`src/rtl/shiftreg_seq.sv`:
```
// Command sequencer for an 8-bit universal shift register: accepts one command,
// then steps the register through a parallel load and N shifts, and returns the result.
module shiftreg_seq #(
  parameter int MAXCNT = 15
) (
  input  logic       clk,
  input  logic       reset_n,
  input  logic       cmd_valid,
  output logic       cmd_ready,
  input  logic [7:0] cmd_data,
  input  logic       cmd_dir,
  input  logic [3:0] cmd_count,
  input  logic       cmd_rot,
  input  logic       cmd_fill,
  input  logic       abort,
  output logic [1:0] sr_s,
  output logic [7:0] sr_a,
  output logic       sr_shiftIn,
  input  logic [7:0] sr_q,
  output logic       busy,
  output logic       done,
  output logic [7:0] result
);

  typedef enum logic [1:0] {
    IDLE  = 2'd0,
    LOAD  = 2'd1,
    SHIFT = 2'd2,
    DONE  = 2'd3
  } state_t;

  localparam logic [1:0] MODE_LOAD  = 2'b00;
  localparam logic [1:0] MODE_RIGHT = 2'b01;
  localparam logic [1:0] MODE_LEFT  = 2'b10;
  localparam logic [1:0] MODE_HOLD  = 2'b11;

  state_t     state, state_next;
  logic [7:0] data_q;
  logic       dir_q, rot_q, fill_q;
  logic [3:0] count_q;
  logic [3:0] cnt;
  logic       handshake;
  logic       finish;

  assign handshake = cmd_valid && cmd_ready;
  // A command that is aborted while in DONE must not publish its result.
  assign finish    = (state == DONE) && !abort;
  assign sr_a      = data_q;

  // NOTE: every combinational output gets a default first so no path leaves it unassigned (no latch).
  always_comb begin
    state_next = state;
    cmd_ready  = 1'b0;
    busy       = 1'b1;
    sr_s       = MODE_HOLD;
    sr_shiftIn = 1'b0;
    unique case (state)
      IDLE: begin
        cmd_ready = 1'b1;
        busy      = 1'b0;
        if (cmd_valid) state_next = LOAD;
      end
      LOAD: begin
        sr_s       = MODE_LOAD;
        state_next = (count_q != 4'd0) ? SHIFT : DONE;
      end
      SHIFT: begin
        sr_s       = dir_q ? MODE_LEFT : MODE_RIGHT;
        sr_shiftIn = rot_q ? (dir_q ? sr_q[7] : sr_q[0]) : fill_q;
        if (cnt == 4'd1) state_next = DONE;
      end
      DONE: begin
        state_next = IDLE;
      end
      default: state_next = IDLE;
    endcase
    if (abort && state != IDLE) state_next = IDLE;
  end

  // NOTE: sequential state uses non-blocking assignments so all registers update from pre-edge values.
  always_ff @(posedge clk or negedge reset_n) begin
    if (!reset_n) begin
      state   <= IDLE;
      data_q  <= '0;
      dir_q   <= 1'b0;
      rot_q   <= 1'b0;
      fill_q  <= 1'b0;
      count_q <= '0;
      cnt     <= '0;
      done    <= 1'b0;
      result  <= '0;
    end else begin
      state <= state_next;
      done  <= finish;
      if (finish) result <= sr_q;
      if (handshake) begin
        data_q  <= cmd_data;
        dir_q   <= cmd_dir;
        rot_q   <= cmd_rot;
        fill_q  <= cmd_fill;
        count_q <= cmd_count;
      end
      if (state == LOAD) cnt <= count_q;
      else if (state == SHIFT) cnt <= cnt - 4'd1;
    end
  end

endmodule

```
`config.mk`:
```
export PLATFORM = asap7
export DESIGN_NAME = shiftreg_seq
export DESIGN_NICKNAME = d
export VERILOG_FILES = /design/src/rtl/shiftreg_seq.sv
export SDC_FILE = /design/constraint.sdc
export NUM_CORES = 1
export LEC_CHECK = 0
export BUFFER_PORTS_ARGS = -buffer_cell BUFx2_ASAP7_75t_R
export CORE_AREA = 2 2 8.3 8.5
export CORNER = WC
export DETAILED_ROUTE_END_ITERATION = 8
export DIE_AREA = 0 0 10.3 10.5
export HOLD_SLACK_MARGIN = 5.0
export PLACE_DENSITY = 0.84
export SLEW_MARGIN = 0
export SYNTH_ARGS = -nofsm -noshare
export SYNTH_HDL_FRONTEND = slang
export SYNTH_SLANG_ARGS = --single-unit
```
`constraint.sdc`:
```
# times in ps, capacitances in fF
create_clock -name clk -period 660 [get_ports clk]
set_input_delay 66 -clock clk [delete_from_list [all_inputs] [get_ports clk]]
set_output_delay 66 -clock clk [all_outputs]
set_load 0.5 [all_outputs]
```
==> metrics.cfg, run 1 <==
[die]
initial_core_util = 0.555
io_pins = 49
row_count = 23
die-area_um2 = 108
die_h_um = 10.5
die_w_um = 10.3
core_um2 = 38.6

[yosys]
ys_seq_area_frac = 0.532
ys.flop_type = DFFASRHQNx1
synth-simple-area-share = 0.168
ys_types = 25
syn-mean-instance-area_um2 = 0.147
yosys.area.top_type = DFFASRHQNx1
yosysWarnings = 1
synth_fa_ha_area_frac = 0
netlist_instances = 146
synth_compound_area_frac = 0.179
ys_ff_latch = 30
postSynth.asyncResetShare = 1.00
synth_xor_area_frac = 0.0300
netlist.area_leader.share = 0.532
synth_comb_area_leader = compound AO/OA/AOI/OAI gates
synthesis.area_um2 = 21.4
yosys-top-cells-area = DFFASRHQNx1 (53%), AO21x1 (7.8%), NOR2x1 (6.1%)

[timing]
clock_skew_ps = 6.24
fin_crit_sh = 0.729
relSlewSlack = 0.368
min_period_ps = 481
slew_violations = 0
rsz0062_at_grt = no
worst-slew-pin-transition_ps = 202
fmaxAchievable_mhz = 2080
fin_ws_ps = 179
tns_ps = 0
setup_viol = 0
hold_viol_final = 0

[route]
wl_m2_um = 157
post_drt_wl_per_cell_um = 1.56
ant_nets = 0
vias = 1454
drc = 0
first_iter_violations = 37
wl_m3_um = 184
first_pass_iters = 2
vias_per_cell = 5.39
wl_m4_um = 53
wl_um = 422

[cts]
holdBufCountCts = 0
cts_setup_buffers = 0
insertion_delay_ps = 72
ctsRootBufferMaster = BUFx2
cts_htree_levels = 2
clock_path_buffers = 2
ctsResizeCount = 0
clock-sinks = 30
cts_tree = built
cts_made_buffers = 5
path_clk_slew_ps = 42

[critical_path]
cp_slowest_stage_delay_ps = 147
worstSetupPathType = reg -> out
worstPathMaxFanout = 11
r2r_setup_slack_ps = 288
cp-start-kind = flip-flop
cp-end-kind = output port
crit_start = state[1]
slowest_stage = DFFASRHQNx1
required_ps = 594
cp.arrival_ps = 415
reg2reg_from = state[1]
critical_path.cell_chain = INVx1 -> NAND2x1 -> OA21x2 -> BUFx2

[place]
dpl-instance-area_um2 = 26.8
globalplace.congestion = 0.496
io_buffers = 48
pre_cts_ws_ps = 265
dp_hpwl_um = 337

[global_route]
grt_overflow_total = 0
grt_pass1_vias = 1340
track_usage = 0.0485
grt_pass1_wl_um = 680
grt_max_degree = 32

[power]
power.density_mw_per_mm2 = 7360
netSwitchingPower_mw = 0.0666
clkPwrFrac = 0.114
power_mw = 0.202
p_sw_frac = 0.330
power_leakage_nw = 236
vdd_ir_drop_max_mv = 2.24
p_int_mw = 0.135
p_seq_frac = 0.431
combPwrFrac = 0.455

[cells_and_area]
n_fill_cell = 223
syn_to_final_growth_pct = 28.4
finish.instance_area_um2 = 27.5
final_nets = 252
final_cell_mix = BUFx2 (54), DFFASRHQNx1 (30), TIEHIx1 (30)
drive_gt1_frac = 0.388
antenna_cells = 0
fin_util = 0.712
final_common_cell = BUFx2

[run]
cap_violations = 0

[min_path]
hp-class = in -> reg
hp-start = cmd_data[6]

[outcome]
status = finished clean

[cell usage after synthesis (2+ instances only)]
master / number
AO21x2: 7
DFFASRHQNx1: 30
OA211x2: 2
BUFx3: 2
XNOR2x2: 3
AND2x2: 11
NAND2x1: 7
AO21x1: 19
NOR2x1: 15
OA21x2: 6
INVx1: 27
AOI211x1: 2
AND4x1: 2
BUFx6f: 2
[cell families (layout without fill, tap and decap cells)]
logic type | Yosys count | count (layout)
AO/OA/AOI/OAI | 38 | 38
XOR/XNOR | 4 | 4
buffers and inverters | 34 | 83
flip-flops | 30 | 30
other | 1 | 30
AND/OR/NAND/NOR | 39 | 39
[metal layers]
layer	up-vias	share of wire	GRT usage
M1	582	-	-
M2	744	0.37	0.101
M3	103	0.44	0.0856
M4	25	0.13	0.0321
M5	0	0.064	0.0218
M6	0	0	0
M7	-	0	0
[cell type report]
| cell class | count | area, um^2 | share of cell area |
|---|---|---|---|
| Clock buffer | 6 | 0.539 | 0.0196 |
| Inverter | 28 | 1.25 | 0.0457 |
| Multi-Input combinational cell | 81 | 8.06 | 0.294 |
| Sequential cell | 30 | 11.4 | 0.414 |
| Tap cell | 46 | 1.34 | 0.0489 |
| Tie cell | 30 | 1.31 | 0.0478 |
| Timing Repair Buffer | 49 | 3.57 | 0.130 |
[registers in the layout, indices dropped and copies added, names as in the netlist]
register  cells
state         2
done          1
cnt           4
fill_q        1
dir_q         1
count_q       4
result        8
rot_q         1
sr_a          8
[per-stage QoR]
step	hold slack, ps	cells
3_3_place_gp	89.6	263
3_5_place_dp	90.3	263
2_1_floorplan	37.8	175
5_1_grt	11.7	270
4_1_cts	5.55	269
6_report	17.0	270
[final timing paths]
path / cells after the start / end
worst min-delay path: 2 / sr_a[6]
worst min register to register: 2 / result[7]
worst max register to register: 4 / cnt[3]
min in group asynchronous: 1 / cnt[2]
worst max-delay path: 4 / sr_s[0]
max in group asynchronous: 1 / result[2]
[power by group through the flow]
stage | Combinational, mW | Clock (mW) | Sequential, mW
6_report | 0.0919 | 0.0230 | 0.0871
5_1_grt | 0.0982 | 0.0245 | 0.0887
4_1_cts | 0.0933 | 0.0231 | 0.0871
3_5_place_dp | 0.0930 | 0 | 0.0882
3_3_place_gp | 0.0916 | 0 | 0.0878
2_1_floorplan | 0.0749 | 0 | 0.0831
[worst max-delay path: cells and delay by family (launching register included)]
family	cells	cell delay, ps
AND/OR/NAND/NOR	1	56
flip-flops	1	147
buffers and inverters	2	95
AO/OA/AOI/OAI	1	46
Note: power is estimated with default switching activity, not from simulation.
==> inputs of run 2 (changes only) <==
- ABC_AREA: unset -> 1
- CORE_AREA: 2 2 8.3 8.5 -> 2 2 9 9.2
- DIE_AREA: 0 0 10.3 10.5 -> 0 0 11 11.2
- PLACE_DENSITY: 0.84 -> 0.76
- clock period: 660 -> 400 ps (I/O delays scaled with it)
==> run 2 against run 1 <==
First-iteration DRC count grew 2.7%. Clock power increased by 110%. Register-to-register slack worse by 250 ps. Combinational power up 110%. Sequential share of layout area down 6.0 points. Routed wire length grew 16%. Clock-buffer cell count is 2 higher. Critical path type unchanged. Largest cell class unchanged. Largest power group unchanged. Highest routed layer unchanged.
==> metrics.cfg, run 2 <==
[route]
first_pass_iters = 3
vias_per_cell = 5.29
wl_m3_um = 226
drc = 0
post_drt_wl_per_cell_um = 1.49
wl_m4_um = 53
vias = 1740
wl_um = 489
ant_nets = 0
wl_m2_um = 184
first_iter_violations = 38

[cts]
clock_path_buffers = 2
cts_tree = built
clock-sinks = 30
ctsRootBufferMaster = BUFx2
cts_made_buffers = 5
path_clk_slew_ps = 44
cts_htree_levels = 2
insertion_delay_ps = 73

[critical_path]
worstSetupPathType = reg -> out
cp-start-kind = flip-flop
worstPathMaxFanout = 5
cp.arrival_ps = 351
required_ps = 360
cp-end-kind = output port

[die]
core_um2 = 48.5
die-area_um2 = 123
io_pins = 49
die_h_um = 11.2
initial_core_util = 0.465
die_w_um = 11
row_count = 26

[yosys]
netlist_instances = 156
synthesis.area_um2 = 22.6
ys.flop_type = DFFASRHQNx1
netlist.area_leader.share = 0.504
synth.most_common_cell = DFFASRHQNx1
ys_seq_area_frac = 0.504
ys_types = 23
yosys-top-cells-area = DFFASRHQNx1 (50%), AO21x1 (7.8%), NOR2x1 (7.4%)
yosysWarnings = 1
ys_ff_latch = 30
postSynth.asyncResetShare = 1.00
synthTopCellsByCount = DFFASRHQNx1 (30), INVx1 (27), AO21x1 (20), NOR2x1 (19), NAND2x1 (12)
syn-mean-instance-area_um2 = 0.145
yosys.area.top_type = DFFASRHQNx1

[timing]
clock_skew_ps = 6.46
worst-slew-pin-transition_ps = 204
relSlewSlack = 0.364
hold_viol_final = 0
rsz0062_at_grt = yes
min_period_ps = 391
slew_violations = 0
fmaxAchievable_mhz = 2560
setup_viol = 0
fin_crit_sh = 0.978
tns_ps = 0

[global_route]
grt_pass1_wl_um = 778
grt_overflow_total = 0
track_usage = 0.0490
grt_pass1_vias = 1636
grt_max_degree = 31

[cells_and_area]
fin_util = 0.661
finish.instance_area_um2 = 32.1
syn_to_final_growth_pct = 42.1
antenna_cells = 0
final_nets = 303
final_common_cell = BUFx2
drive_gt1_frac = 0.430
final_cell_mix = BUFx2 (90), DFFASRHQNx1 (30), TIEHIx1 (30)

[outcome]
status = finished clean

[place]
globalplace.congestion = 0.526
io_buffers = 48
dpl-instance-area_um2 = 28.3
dp_hpwl_um = 347

[power]
power.density_mw_per_mm2 = 12200
power_mw = 0.393
vdd_ir_drop_max_mv = 2.70
power_leakage_nw = 296

[min_path]
hp-class = in -> async

[run]
cap_violations = 0

## run 2: changes by cell type in the layout (fill, tap and decap cells not counted), sizes merged, moves of 3 or more
| cell | delta |
|---|---|
| OR3 | +4 |
| NAND2 | +6 |
| AO21 | -6 |
| NOR2 | +6 |
| OAI21 | +6 |
| AND2 | -7 |
| BUF | +45 |
| NAND3 | +3 |
| XNOR2 | -3 |
| OA21 | +3 |
## run 2: metal layers
| layer | share of wire | track usage |
|---|---|---|
| M2 | 0.38 | 0.0992 |
| M3 | 0.46 | 0.0923 |
| M4 | 0.11 | 0.0265 |
| M5 | 0.049 | 0.0230 |
| M6 | 0 | 0 |
| M7 | 0 | 0 |
## run 2: cells by family after synthesis
group / Yosys count / synth area share
and+or+nand+nor: 50 / 0.218
AOI/OAI and AO/OA: 39 / 0.171
buffers and inverters: 36 / 0.104
DFF: 30 / 0.504
other: 1 / 0.00194
## run 2: final cells by class
class | instances | area [um^2]
multi-input cells | 89 | 8.85
well taps | 52 | 1.52
clock buffers | 8 | 0.816
tie cells | 30 | 1.31
inverters | 28 | 1.25
repair buffers | 92 | 6.94
fillers | 263 | 16.5
flip-flops and latches | 30 | 11.4
## run 2: power by group
group          internal [mW]  switching (mW)
clock                 0.0265          0.0227
combinational          0.107          0.0885
sequential             0.117          0.0306
total                  0.251           0.142
## run 2: timing repair
item / 4_1_cts / 5_1_grt
resized for setup: 1 / 4
setup buffers: 7 / 5
pin swaps: 1 / 2
endpoints found under the setup margin: 4 / 4
hold endpoints to repair: 54 / 1
hold buffers: 25 / 1
## run 2: metrics by stage
stage          std cells  setup slack (ps)  hold WS, ps
2_1_floorplan        185              81.0         11.8
3_3_place_gp         283              55.2         76.1
3_5_place_dp         283              51.8         74.2
4_1_cts              323            0.0573         7.19
5_1_grt              329             -4.64         9.10
6_report             329              8.64         13.5
## run 2: final timing paths
| path | start | end | slack (ps) | depth (start not counted) |
|---|---|---|---|---|
| min | reset_n | state[0] | 14 | 2 |
| max | state[1] | sr_s[0] | 9 | 5 |
| min reg2reg | result[1] | result[1] | 102 | 2 |
| min in group clk | cmd_count[3] | count_q[3] | 16 | 3 |
| max reg2reg | state[0] | result[1] | 37 | 6 |
| max in group asynchronous | reset_n | count_q[2] | 330 | 2 |
## run 2: critical path, stage by stage (launching register included)
cell	delay, ps
DFFASRHQNx1	110
BUFx3	44
NOR2x2	28
NOR2x2	31
AO21x1	37
BUFx3	27
==> inputs of run 3 (changes only) <==
- CORE_AREA: 2 2 9 9.2 -> 2 2 9.4 8.9
- DIE_AREA: 0 0 11 11.2 -> 0 0 11.4 10.9
- PLACE_DENSITY: 0.76 -> 0.75
- TNS_END_PERCENT: unset -> 5
==> run 3 against run 2 <==
The run now ends with setup timing unresolved. Clock skew rose by 0.21 ps. Non-clock buffer count fell by 6. Sequential power barely moved. Worst setup slack got worse by 11 ps. First-iteration DRC count rose by 26%. Largest power group unchanged.
==> metrics.cfg, run 3 (synthesis gave the netlist of run 2 again) <==
[route]
ant_nets = 0
vias_per_cell = 5.24
post_drt_wl_per_cell_um = 1.50
first_iter_violations = 48
wl_m3_um = 217
drc = 0
wl_um = 478
vias = 1671
first_pass_iters = 4
wl_m2_um = 179
wl_m4_um = 65

[cells_and_area]
final_common_cell = BUFx2
antenna_cells = 0
fin_cells = 319
final_cell_mix = BUFx2 (86), DFFASRHQNx1 (30), TIEHIx1 (30)
n_fill_cell = 274
final_nets = 297
finish.instance_area_um2 = 31.4
syn_to_final_growth_pct = 39.1
drive_gt1_frac = 0.410

[critical_path]
critical_path_buf_inv_count = 2
cp_slowest_stage_delay_ps = 130
cp-start-kind = flip-flop
worstPathMaxFanout = 6
worstSetupPathType = reg -> out
cp.arrival_ps = 362
critical_path.cell_chain = INVx2 -> NOR2x2 -> AND2x2 -> OA21x2 -> BUFx3
critPathTopFamily = flip-flops
required_ps = 360
cp-end-kind = output port
slowest_stage = DFFASRHQNx1

[die]
initial_core_util = 0.474
row_count = 24
core_um2 = 47.6
die_h_um = 10.9
die-area_um2 = 124
die_w_um = 11.4
io_pins = 49

[cts]
cts_tree = built
insertion_delay_ps = 74
path_clk_slew_ps = 45
clock-sinks = 30
cts_made_buffers = 5
ctsRootBufferMaster = BUFx2
cts_htree_levels = 2
clock_path_buffers = 2

[place]
io_buffers = 48
dpl-instance-area_um2 = 28.0
dp.cells = 277
dp_hpwl_um = 349
globalplace.congestion = 0.526

[timing]
clock_skew_ps = 6.67
fin_crit_sh = 1.00
worst-slew-pin-transition_ps = 196
hold_viol_final = 0
relSlewSlack = 0.387
rsz0062_at_grt = yes
min_period_ps = 402
fmaxAchievable_mhz = 2490
slew_violations = 0
fin_ws_ps = -1.87
setup_viol = 1

[global_route]
grt_max_degree = 31
grt_pass1_wl_um = 753
grt_overflow_total = 0
track_usage = 0.0470
grt_pass1_vias = 1550

[power]
power.density_mw_per_mm2 = 12300
vdd_ir_drop_max_mv = 2.55
power_leakage_nw = 284

[outcome]
status = complete, but fails checks
violations = setup timing

[run]
cap_violations = 0

[min_path]
hp-class = in -> reg

## run 3: through the flow
step	setup TNS [ps]	utilization	total power [mW]	setup WS, ps	hold slack (ps)
floorplan	0	-	0.284	81.0	11.8
global placement	0	0.589	0.323	58.9	70.0
detailed placement	0	0.589	0.325	53.3	68.8
CTS	-6.86	0.655	0.384	-6.86	12.5
global route	-51.4	0.659	0.402	-19.9	8.38
finish	-1.87	0.659	0.385	-1.87	14.6
## run 3: final timing paths
check                            start          to  slack (ps)  cells after the start
min reg2reg                  result[1]   result[1]         102                      2
max reg2reg                   state[1]   result[0]          44                      5
max                           state[0]  sr_shiftIn          -2                      5
min                        cmd_data[7]     sr_a[7]          15                      3
max in group asynchronous      reset_n   result[5]         334                      2
min in group asynchronous      reset_n    state[0]          16                      2
## run 3: layer usage
metal	share of wire	global-route usage	vias up
M7	0	0	-
M6	0	0	0
M5	0.031	0.0152	0
M4	0.14	0.0352	27
M3	0.45	0.0885	105
M2	0.37	0.0916	859
M1	-	-	680
## run 3: power breakdown
part           total (mW)  switching, mW  internal (mW)  leakage (nW)
Combinational       0.186         0.0835          0.103           199
Clock              0.0493         0.0228         0.0265          13.2
Sequential          0.149         0.0317          0.117          72.5
Total               0.385          0.138          0.246           284
## run 3: cell type report
class / count / area (um^2) / share of cell area
clock buffer: 8 / 0.816 / 0.0260
inverter: 28 / 1.24 / 0.0395
multi-input combinational: 89 / 8.79 / 0.280
sequential: 30 / 11.4 / 0.362
tap: 48 / 1.40 / 0.0446
tie: 30 / 1.31 / 0.0418
timing repair buffer: 86 / 6.44 / 0.205
## run 3: worst min-delay path: cells and delay by family
| family | cells | cell delay [ps] |
|---|---|---|
| buffers and inverters | 2 | 49 |
| AOI/OAI and AO/OA | 1 | 29 |
## run 3: what timing repair did
item                       CTS  global route
hold buffers                26             0
hold endpoints to repair    54             0
setup buffers                6             2
pin swaps                    1             2
resized for setup            0             3
setup endpoints to repair    3             3
